--- src/rtl/guia05_pkg.sv ---
// Shared definitions for the NOR vector checker stages.
package guia05_pkg;

   // FSM state encoding
   localparam logic [1:0] ST_IDLE_ENC   = 2'd0;
   localparam logic [1:0] ST_WAIT_ENC   = 2'd1;
   localparam logic [1:0] ST_SAMPLE_ENC = 2'd2;
   localparam logic [1:0] ST_DONE_ENC   = 2'd3;

   typedef enum logic [1:0] {
      ST_IDLE   = ST_IDLE_ENC,
      ST_WAIT   = ST_WAIT_ENC,
      ST_SAMPLE = ST_SAMPLE_ENC,
      ST_DONE   = ST_DONE_ENC
   } state_t;

   // Legal settle range; the timer counter is sized to cover SETTLE_MAX
   localparam int unsigned SETTLE_MIN = 1;
   localparam int unsigned SETTLE_MAX = 15;
   localparam int unsigned TIMER_W    = 4;

   // Widest vector the golden function accepts (callers zero-extend)
   localparam int unsigned NOR_MAX_W  = 32;

   // Golden N-input NOR
   function automatic logic nor_ref(input logic [NOR_MAX_W-1:0] vec);
      return ~|vec;
   endfunction

endpackage

--- src/rtl/nor_vector_checker_settle_timer.sv ---
// Settle-time counter: hit marks the last cycle of a SETTLE-cycle hold.
module settle_timer
   import guia05_pkg::*;
#(
   parameter int unsigned SETTLE = 1
) (
   input  logic clk,
   input  logic rst_n,
   input  logic clr,
   input  logic en,
   output logic hit
);

   logic [TIMER_W-1:0] count;

   // Counter: clear has priority over enable
   always_ff @(posedge clk or negedge rst_n) begin
      if (!rst_n) begin
         count <= '0;
      end else if (clr) begin
         count <= '0;
      end else if (en) begin
         count <= count + TIMER_W'(1);
      end
   end

   assign hit = (count == TIMER_W'(SETTLE - 1));

endmodule

--- config.mk ---
export PLATFORM = asap7
export DESIGN_NAME = settle_timer
export DESIGN_NICKNAME = d
export VERILOG_FILES = /design/src/rtl/guia05_pkg.sv /design/src/rtl/nor_vector_checker_settle_timer.sv
export SDC_FILE = /design/constraint.sdc
export NUM_CORES = 1
export LEC_CHECK = 0
export BUFFER_PORTS_ARGS = -buffer_cell BUFx2_ASAP7_75t_R
export CORE_AREA = 1 1 5.1 5.3
export CORNER = BC
export CTS_CLUSTER_DIAMETER = 5
export DETAILED_ROUTE_END_ITERATION = 8
export DIE_AREA = 0 0 6.1 6.3
export GPL_TIMING_DRIVEN = 0
export PLACE_DENSITY_LB_ADDON = 0.2
export SKIP_LAST_GASP = 1
export SLEW_MARGIN = 30
export SYNTH_ARGS = -nofsm -noshare
export SYNTH_HDL_FRONTEND = slang
export SYNTH_SLANG_ARGS = --single-unit
--- constraint.sdc ---
# times in ps, capacitances in fF
create_clock -name clk -period 160 [get_ports clk]
set_clock_uncertainty 5 [all_clocks]
set_input_delay 8 -clock clk [delete_from_list [all_inputs] [get_ports clk]]
set_output_delay 8 -clock clk [all_outputs]
set_load 0.5 [all_outputs]
=== After elaboration in Yosys (flattened, before gate mapping) ===
Cells that the tools add are included.

* Reduce and logical (&&, ||, !) cells: 2
* Multiplexer cells: 2
* Add/subtract/negate cells: 1

{| class="wikitable"
|+ Operator list
! kind !! count
|-
| $mux W4 || 2
|-
| $add A4 B1 Y4 const B || 1
|-
| $logic_not A4 Y1 || 1
|-
| $reduce_bool A2 Y1 || 1
|}

* Register bits after elaboration: 4
* Logic and storage cells: 6
* Bits of input ports: 4

=== Longest topological paths before layout ===
Gate-level depths: netlist of the first run.

* Depth after elaboration: 3
* Gate-level depth with buffers: 3
* Gate-level depth less buffers: 3

=== Worst setup path after synthesis of the first run ===
OpenSTA, ideal clock, no wires.

* Path kind: reg2reg
* From: reg count[1]
* To: reg count[3]
* Buffers on the path: 0
* Arrival time: 108.9 ps
* Setup time: 14.6 ps
* Setup slack: 31.5 ps
* Stages on the path, launching flop included: 4
* Cell sequence: DFFASRHQNx1 -> NOR2x2 -> AND5x1 -> AO21x2

* Cells in the longest elaborated chain, start to end: 3

{| class="wikitable"
|+ RTL lines
! what !! RTL line !! source
|-
| from (decl) || nor_vector_checker_settle_timer.sv:14 || <nowiki>logic [TIMER_W-1:0] count;</nowiki>
|-
| from (signal assigned) || nor_vector_checker_settle_timer.sv:23 || <nowiki>count <= count + TIMER_W'(1);</nowiki>
|-
| $add A4 B1 Y4 || nor_vector_checker_settle_timer.sv:23 ||
|-
| $mux W4 || nor_vector_checker_settle_timer.sv:22 || <nowiki>end else if (en) begin</nowiki>
|-
| $mux W4 || nor_vector_checker_settle_timer.sv:20 || <nowiki>end else if (clr) begin</nowiki>
|}

No other way between the ends. The select of a mux whose other input is x is not followed.
A chain may end at the register's enable or synchronous reset.

=== Worst setup path in the final report of the first run ===
* From: reg count[0]
* To: out hit

* Cells in the longest elaborated chain, start to end: 1

{| class="wikitable"
|+ RTL lines
! what !! RTL line !! source
|-
| $logic_not A4 Y1 || nor_vector_checker_settle_timer.sv:27 || <nowiki>assign hit = (count == TIMER_W'(SETTLE - 1));</nowiki>
|-
| to (decl) || nor_vector_checker_settle_timer.sv:11 || <nowiki>output logic hit</nowiki>
|}

No other way between the ends.

==> results.yml, run 1 <==
status:
  run_status: "finished, final reports clean"
critical_path:
  endpoint_kind: "output pin"
  rrSetupSlack_ps: 25
  setup.worst_path.start_class: "flop"
  crit_path_top_delay_cell: "DFFASRHQNx1"
  slowest_delay_ps: 60
  cp_data_arrival_time_ps: 129
  worstPathCellList: "AND4x2 -> BUFx2"
  cp_data_required_time_ps: 147
  maximum_fanout_along_the_worst_path: 6
  criticalPathCategory: "flop to output pin"
detailed_routing:
  drt_first_iter_violations: 1
  detail-route-antenna-nets: 0
  route.detailed.wl_per_inst_um: 0.877
  detailroute.via_count: 246
  drt-vias-per-instance: 3.78
  dr.pass1.iters: 2
  finalWirelength_um: 57
  drc_errors: 0
cts:
  post_cts_resize_count: 0
  cts.reportedPaths.clkPinSlew_ps: 7
  post-cts-setup-buffer-count: 0
  clk_root_buf: "BUFx2"
  clkLatencyLatePin_ps: 25
  tritoncts_clock_tree: "built"
  hold_buffer_count_at_cts: 4
  largest_buffer_count_on_any_clock_path: 2
  cts_inserted_buffers: 3
  clkSinkCount: 4
  cts_max_level: 1
global_routing:
  via_count_of_the_first_global_routing_pass: 267
  largest_net_degree_at_the_start_of_global_routing: 7
  grt_first_pass_wirelength_um: 107
  grt_use_total_pct: 2.46
  overflow_left_after_global_routing: 0
sta:
  unrepaired_setup_endpoints_after_global_routing: "no"
  achievable-frequency_ghz: 7.02
  totalNegativeSetupSlack_ps: 0
  fin_crit_ps: 142
  max_slew_margin_pct: 83.4
  slew_viol_final: 0
  timing_worst_slew_pin_value_ps: 53.1
  finalHoldViolations: 0
  setup_viol_count_final: 0
  final.period_utilization_pct: 89.0
final_layout:
  final.fill_count: 95
  reg_top3: "count x4"
  flip_flop_count_of_the_largest_register_all_copies_and_words_added: 4
  seqCellArea_sq_um: 1.52
  area_delta_synth_final_pct: 54.6
  antenna_cells: 0
  final_area_sq_um: 5.12
  top_reg_by_flops: "count"
  nets: 41
  drive_above_1_share_pct: 57.1
  multi_input_comb_area_sq_um: 1.57
power:
  power_per_cell_area_mw_per_mm2: 17100
  worst_ir_drop_vdd_uv: 3090
  leakage_power_figure_nw: 2.01
hold_path:
  hp-class: "primary input to flop"
logic_synthesis:
  synth_cells: 21
  post-synth-top-area-fraction_pct: 45.8
  async_reset_ff_share_pct: 100
  synth.ff_latch_count: 4
  sequential_fraction_of_the_synthesis_area_pct: 45.8
  leading_area_contributor_after_synthesis: "DFFASRHQNx1"
  mappedNetlistArea_sq_um: 3.31
  synthTopCellsByArea: "DFFASRHQNx1, AO31x2, XNOR2x2"
  ys.flop_type: "DFFASRHQNx1"
  ys_warn_count: 1
  synth_most_common_cell: "DFFASRHQNx1"
  netlist-cell-type-count: 18
  avgSynthCellArea_sq_um: 0.158
placement:
  post-dp-hpwl_um: 47.2
  placement.cell_area_sq_um: 4.61
  gp_congestion: 0.457
  port_buffers: 4
floorplanning:
  num_io_pins: 5
  initial_utilization_pct: 20.2
  floorplan.rows: 15
  core-area_sq_um: 16.4
  die_w_um: 6.10
  floorplan.die_area_sq_um: 38.4
  dieHeight_um: 6.30
job:
  max_cap_violations: 0
-- cell families after synthesis --
group | Yosys count | synth area share [%]
AND/OR/NAND/NOR | 8 | 25.6
AO/OA/AOI/OAI | 4 | 17.2
flip-flops | 4 | 45.8
buffers and inverters | 3 | 5.29
XOR/XNOR | 1 | 4.85
other | 1 | 1.32
-- layout make-up --
class / instances / area share [%]
flip-flops and latches: 4 / 29.6
well taps: 30 / 17.1
repair buffers: 8 / 11.4
inverters: 3 / 3.42
tie cells: 4 / 3.42
clock buffers: 3 / 4.27
multi-input cells: 13 / 30.8
-- through the flow --
| step | total power [mW] | hold slack, ps | instances | util [%] | setup WS, ps |
|---|---|---|---|---|---|
| 2_1_floorplan | 0.0407 | -13.9 | 24 | - | 31.5 |
| 3_3_place_gp | 0.0466 | 0.0835 | 58 | 28.1 | 27.6 |
| 3_5_place_dp | 0.0468 | 0.699 | 58 | 28.1 | 26.1 |
| 4_1_cts | 0.0882 | 3.03 | 65 | 31.2 | 18.0 |
| 5_1_grt | 0.0909 | 3.23 | 65 | 31.2 | 14.8 |
| 6_report | 0.0874 | 3.16 | 65 | 31.2 | 17.6 |
-- power breakdown --
group / internal, mW / switching (mW) / leakage (nW) / total, mW
Clock: 0.0246 / 0.0143 / 0.130 / 0.0389
Sequential: 0.0258 / 0.00449 / 0.413 / 0.0303
Combinational: 0.0109 / 0.00730 / 1.46 / 0.0182
-- metal layers --
layer / track usage, % / up-vias / share of wire [%] / wire length (um)
M5: 3.16 / 0 / 11 / 6
M1: - / 97 / - / -
M2: 4.74 / 135 / 37 / 21
M6: 0 / 0 / 0 / 0
M3: 3.82 / 8 / 46 / 26
M4: 0.688 / 6 / 5.3 / 3
M7: 0 / - / 0 / 0
-- worst max-delay path, delay by kind of cell, from the launching register on --
family	cells	cell delay (ps)
buffers and inverters	1	13
and+or+nand+nor	1	30
DFF	1	60
-- cells in the final DEF, fill, tap and decap left out --
cell | Yosys | layout
BUFx2 | 0 | 11
DFFASRHQNx1 | 4 | 4
TIEHIx1 | 1 | 4
AND4x2 | 1 | 1
INVx2 | 1 | 1
OR4x1 | 1 | 1
NOR2x1 | 1 | 1
INVx3 | 1 | 1
INVx1 | 1 | 1
NOR2x2 | 1 | 1
AND5x1 | 1 | 1
AO21x2 | 1 | 1
OR3x2 | 1 | 1
OAI21x1 | 1 | 1
AND3x1 | 1 | 1
XNOR2x2 | 1 | 1
AND2x2 | 1 | 1
AO31x2 | 1 | 1
AOI21x1 | 1 | 1
-- final timing paths --
check	cells past startpoint	end	from
min	3	count[2]$_DFFE_PN0P_	en
min in group asynchronous	4	count[0]$_DFFE_PN0P_	rst_n
max	2	hit	count[0]$_DFFE_PN0P_
max in group asynchronous	4	count[3]$_DFFE_PN0P_	rst_n
max reg2reg	3	count[3]$_DFFE_PN0P_	count[1]$_DFFE_PN0P_
min reg2reg	1	count[2]$_DFFE_PN0P_	count[2]$_DFFE_PN0P_
Note: power is estimated with default switching activity, not from simulation.
==> inputs of run 2 (changes only) <==
ABC_CLOCK_PERIOD_IN_PS = 160   (was unset)
RECOVER_POWER = 25   (was unset)
SETUP_SLACK_MARGIN = 30.0   (was unset)
==> results.yml, run 2 (synthesis gave the netlist of run 1 again) <==
status:
  run_status: "finished, final reports clean"
cts:
  cts.reportedPaths.clkPinSlew_ps: 7
  clkLatencyLatePin_ps: 25
  clk_root_buf: "BUFx2"
  tritoncts_clock_tree: "built"
  clkSinkCount: 4
  cts_max_level: 1
  largest_buffer_count_on_any_clock_path: 2
  cts_inserted_buffers: 3
placement:
  post-dp-hpwl_um: 47.2
  placement.cell_area_sq_um: 4.61
  gp_congestion: 0.457
  port_buffers: 4
global_routing:
  grt_use_total_pct: 2.54
  via_count_of_the_first_global_routing_pass: 293
  grt_first_pass_wirelength_um: 112
  largest_net_degree_at_the_start_of_global_routing: 6
  overflow_left_after_global_routing: 0
hold_path:
  hold_crit_depth: 3
  capture_endpoint_of_the_worst_hold_path: "count[2]$_DFFE_PN0P_"
  hold_path.startpoint: "en"
  hp-class: "primary input to flop"
power:
  worst_ir_drop_vdd_uv: 3120
  leakage_power_figure_nw: 2.60
  power_per_cell_area_mw_per_mm2: 16800
  total_power_uw: 93.2
sta:
  final.period_utilization_pct: 80.7
  totalNegativeSetupSlack_ps: 0
  slew_viol_final: 0
  finalHoldViolations: 0
  max_slew_margin_pct: 88.8
  timing_worst_slew_pin_value_ps: 35.8
  achievable-frequency_ghz: 7.74
  fin_crit_ps: 129
  setup_viol_count_final: 0
  unrepaired_setup_endpoints_after_global_routing: "yes"
critical_path:
  cp_data_arrival_time_ps: 116
  r2r-start: "count[0]$_DFFE_PN0P_"
  worstReg2RegEnd: "count[3]$_DFFE_PN0P_"
  setup.worst_path.start_class: "flop"
  cp_data_required_time_ps: 147
  rrSetupSlack_ps: 31
  endpoint_kind: "output pin"
  number_of_cell_instances_on_the_worst_register_to_register_path: 4
  criticalPathCategory: "flop to output pin"
  maximum_fanout_along_the_worst_path: 3
job:
  max_cap_violations: 0
detailed_routing:
  route.detailed.wl_per_inst_um: 0.826
  drc_errors: 0
  dr.pass1.iters: 2
  detailroute.via_count: 258
  detail-route-antenna-nets: 0
  finalWirelength_um: 57
  drt_first_iter_violations: 3
  drt-vias-per-instance: 3.74
final_layout:
  top_reg_by_flops: "count"
  drive_above_1_share_pct: 61.5
  nets: 45
  final_common_cell: "BUFx2"
  flip_flop_count_of_the_largest_register_all_copies_and_words_added: 4
  final_cell_mix: "BUFx2, DFFASRHQNx1, TIEHIx1, BUFx3"
  reg_top3: "count x4"
  antenna_cells: 0
  final_area_sq_um: 5.54
  area_delta_synth_final_pct: 67.4
  final.fill_count: 101
floorplanning:
  dieHeight_um: 6.30
  core-area_sq_um: 16.4
  die_w_um: 6.10
  floorplan.rows: 15
  num_io_pins: 5
  initial_utilization_pct: 20.2
  floorplan.die_area_sq_um: 38.4
## run 2: cell count changes in the layout (fill, tap and decap cells not counted), sizes merged
| cell | change |
|---|---|
| BUF | +4 |
## run 2: cell type report
cell class	instances	area, sq um	share of cell area (%)
clock buffer	3	0.219	3.95
inverter	3	0.175	3.16
multi-input combinational	13	1.57	28.4
sequential	4	1.52	27.4
tap	30	0.875	15.8
tie	4	0.175	3.16
timing repair buffer	12	1.01	18.2
## run 2: metrics by stage
step | hold slack (ps) | instances | setup slack [ps] | utilization (%)
after global placement | 0.0835 | 58 | 27.6 | 28.1
after CTS | 3.03 | 68 | 29.8 | 33.2
after global routing | 3.74 | 69 | 28.3 | 33.8
final | 3.41 | 69 | 30.9 | 33.8
after detailed placement | 0.699 | 58 | 26.1 | 28.1
after floorplan | -13.9 | 24 | 31.5 | -
## run 2: metal layers
metal / global-route usage (%) / wire, um
M4: 0.688 / 5
M7: 0 / 0
M6: 0 / 0
M3: 4.23 / 28
M2: 4.63 / 18
M5: 3.16 / 6
## run 2: worst max path at each step
stage | end | start | slack (ps) | cells after the start
finish | hit | count[1]$_DFFE_PN0P_ | 31 | 2
global route | hit | count[1]$_DFFE_PN0P_ | 28 | 2
CTS | hit | count[1]$_DFFE_PN0P_ | 30 | 2
detailed placement | count[3]$_DFFE_PN0P_ | count[1]$_DFFE_PN0P_ | 26 | 3
global placement | count[3]$_DFFE_PN0P_ | count[1]$_DFFE_PN0P_ | 28 | 3
floorplan | count[3]$_DFFE_PN0P_ | count[1]$_DFFE_PN0P_ | 31 | 3
## run 2: where the power goes
| part | total [mW] | leakage (nW) | internal [mW] | switching (mW) |
|---|---|---|---|---|
| logic | 0.0264 | 2.05 | 0.0156 | 0.0107 |
| clock network | 0.0389 | 0.130 | 0.0246 | 0.0143 |
| registers | 0.0278 | 0.413 | 0.0257 | 0.00209 |
## run 2: repair_timing
item,in CTS,in global routing
pin swaps,0,1
gates resized for setup,0,1
hold endpoints to repair,6,0
hold buffers,4,0
setup buffers,3,1
setup endpoints to repair,2,2
## run 2: critical path, cell delays in order (launching register included)
cell and delay [ps]:
DFFASRHQNx1 51, AND4x2 28, BUFx3 12
==> inputs of run 3 (changes only) <==
ABC_CLOCK_PERIOD_IN_PS = 130   (was 160)
clock period = 130 ps   (was 160 ps; I/O delays follow)
==> results.yml, run 3 (synthesis gave the netlist of run 1 again) <==
final_layout:
  top_reg_by_flops: "count"
  final_core_utilization_pct: 35.2
  area_delta_synth_final_pct: 74.4
  post_layout_nonfiller_instances: 71
  drive_above_1_share_pct: 63.4
  final_cell_mix: "BUFx2, BUFx3, DFFASRHQNx1, TIEHIx1, BUFx6f"
  antenna_cells: 0
  nets: 47
  final_common_cell: "BUFx2"
  flip_flop_count_of_the_largest_register_all_copies_and_words_added: 4
  final_area_sq_um: 5.77
  final.fill_count: 92
  reg_top3: "count x4"
cts:
  clk_root_buf: "BUFx2"
  largest_buffer_count_on_any_clock_path: 2
  clkSinkCount: 4
  cts.reportedPaths.clkPinSlew_ps: 7
  clkLatencyLatePin_ps: 25
  tritoncts_clock_tree: "built"
  cts_max_level: 1
  cts_inserted_buffers: 3
placement:
  post-dp-hpwl_um: 46.1
  placed_cells: 58
  gp_congestion: 0.457
  placement.cell_area_sq_um: 4.61
  pre_cts_slack_ps: -2.73
  port_buffers: 4
sta:
  achievable-frequency_ghz: 7.60
  final.period_utilization_pct: 101
  setup_viol_count_final: 1
  max_slew_margin_pct: 88.5
  totalNegativeSetupSlack_ps: -1.58
  timing_worst_slew_pin_value_ps: 36.9
  fin_crit_ps: 132
  finalHoldViolations: 0
  finalHoldWorstSlack_ps: 2.78
  unrepaired_setup_endpoints_after_global_routing: "yes"
  final_critical_path_setup_slack_ps: -1.58
  slew_viol_final: 0
detailed_routing:
  detailroute.via_count: 274
  detail-route-antenna-nets: 0
  m3WireLength_um: 33
  routed-wl-m4_um: 3
  m2_routed_length_um: 22
  drc_errors: 0
  drt_first_iter_violations: 0
  dr.pass1.iters: 1
  drt-vias-per-instance: 3.86
  finalWirelength_um: 64
  route.detailed.wl_per_inst_um: 0.901
hold_path:
  capture_endpoint_of_the_worst_hold_path: "count[2]$_DFFE_PN0P_"
  hp-class: "primary input to flop"
  hold_path.startpoint: "en"
  hold_crit_depth: 3
floorplanning:
  floorplan.rows: 15
  num_io_pins: 5
  dieHeight_um: 6.30
  initial_utilization_pct: 20.2
  core-area_sq_um: 16.4
  die_w_um: 6.10
  floorplan.die_area_sq_um: 38.4
critical_path:
  worstReg2RegEnd: "count[3]$_DFFE_PN0P_"
  criticalPathCategory: "flop to flop"
  rrSetupSlack_ps: -2
  number_of_cell_instances_on_the_worst_register_to_register_path: 4
  cp_data_required_time_ps: 136
  setup.worst_path.start_class: "flop"
  cp_data_arrival_time_ps: 138
  endpoint_kind: "flop"
  r2r-start: "count[1]$_DFFE_PN0P_"
  maximum_fanout_along_the_worst_path: 3
power:
  power_per_cell_area_mw_per_mm2: 20300
  leakage_power_figure_nw: 2.98
  share_clk_of_total_power_pct: 41.2
  p_seq_share_pct: 29.5
  power_report.internal_total_uw: 82.9
  switching_power_uw: 34.6
  power.combinational.fraction_pct: 29.3
  switching_share_pct: 29.5
  worst_ir_drop_vdd_uv: 4770
  total_power_uw: 117
global_routing:
  largest_net_degree_at_the_start_of_global_routing: 5
  overflow_left_after_global_routing: 0
  grt_first_pass_wirelength_um: 116
  via_count_of_the_first_global_routing_pass: 299
  grt_use_total_pct: 2.52
job:
  max_cap_violations: 0
status:
  run_status: "finished with violations"
  violations: "setup timing"
-- run 3: cell type report --
| type | instances | area [sq um] | area share [%] |
|---|---|---|---|
| sequential | 4 | 1.52 | 26.3 |
| inverter | 3 | 0.175 | 3.03 |
| timing repair buffer | 14 | 1.24 | 21.5 |
| clock buffer | 3 | 0.219 | 3.79 |
| tie | 4 | 0.175 | 3.03 |
| tap | 30 | 0.875 | 15.2 |
| multi-input combinational | 13 | 1.57 | 27.3 |
-- run 3: worst max-delay path by stage --
stage                     slack, ps  cells after the start                  from              endpoint
after CTS                        -1                      4  count[1]$_DFFE_PN0P_  count[3]$_DFFE_PN0P_
after detailed placement         -3                      3  count[1]$_DFFE_PN0P_  count[3]$_DFFE_PN0P_
after global routing             -5                      4  count[1]$_DFFE_PN0P_  count[3]$_DFFE_PN0P_
final                            -2                      4  count[1]$_DFFE_PN0P_  count[3]$_DFFE_PN0P_
after global placement           -3                      3  count[1]$_DFFE_PN0P_  count[3]$_DFFE_PN0P_
after floorplan                   1                      3  count[1]$_DFFE_PN0P_  count[3]$_DFFE_PN0P_
-- run 3: repair_timing --
| item | in CTS | in global routing |
|---|---|---|
| setup endpoints to repair | 5 | 5 |
| pin swaps | 3 | 3 |
| resized for setup | 0 | 1 |
| endpoints found under the hold margin | 7 | 0 |
| hold buffers | 4 | 0 |
| setup buffers | 5 | 1 |
-- run 3: power by group through the flow --
| stage | sequential [mW] | clock [mW] | combinational, mW |
|---|---|---|---|
| floorplan | 0.0369 | 0 | 0.0132 |
| global placement | 0.0374 | 0 | 0.0200 |
| detailed placement | 0.0375 | 0 | 0.0201 |
| CTS | 0.0347 | 0.0488 | 0.0311 |
| global route | 0.0348 | 0.0519 | 0.0358 |
| finish | 0.0347 | 0.0484 | 0.0344 |
-- run 3: metal layers --
layer  vias to the layer above  GRT usage (%)  part of all wire, %
M1                         109              -                    -
M2                         147           4.21                   34
M3                          13           4.88                   52
M4                           5           1.72                  4.7
M5                           0           1.63                  7.8
M6                           0              0                    0
M7                           -              0                    0
-- run 3: critical path, stage by stage (launching register included) --
cell         delay, ps
DFFASRHQNx1         45
BUFx6f              18
NOR2x2               7
AND5x1              28
AO21x2              13
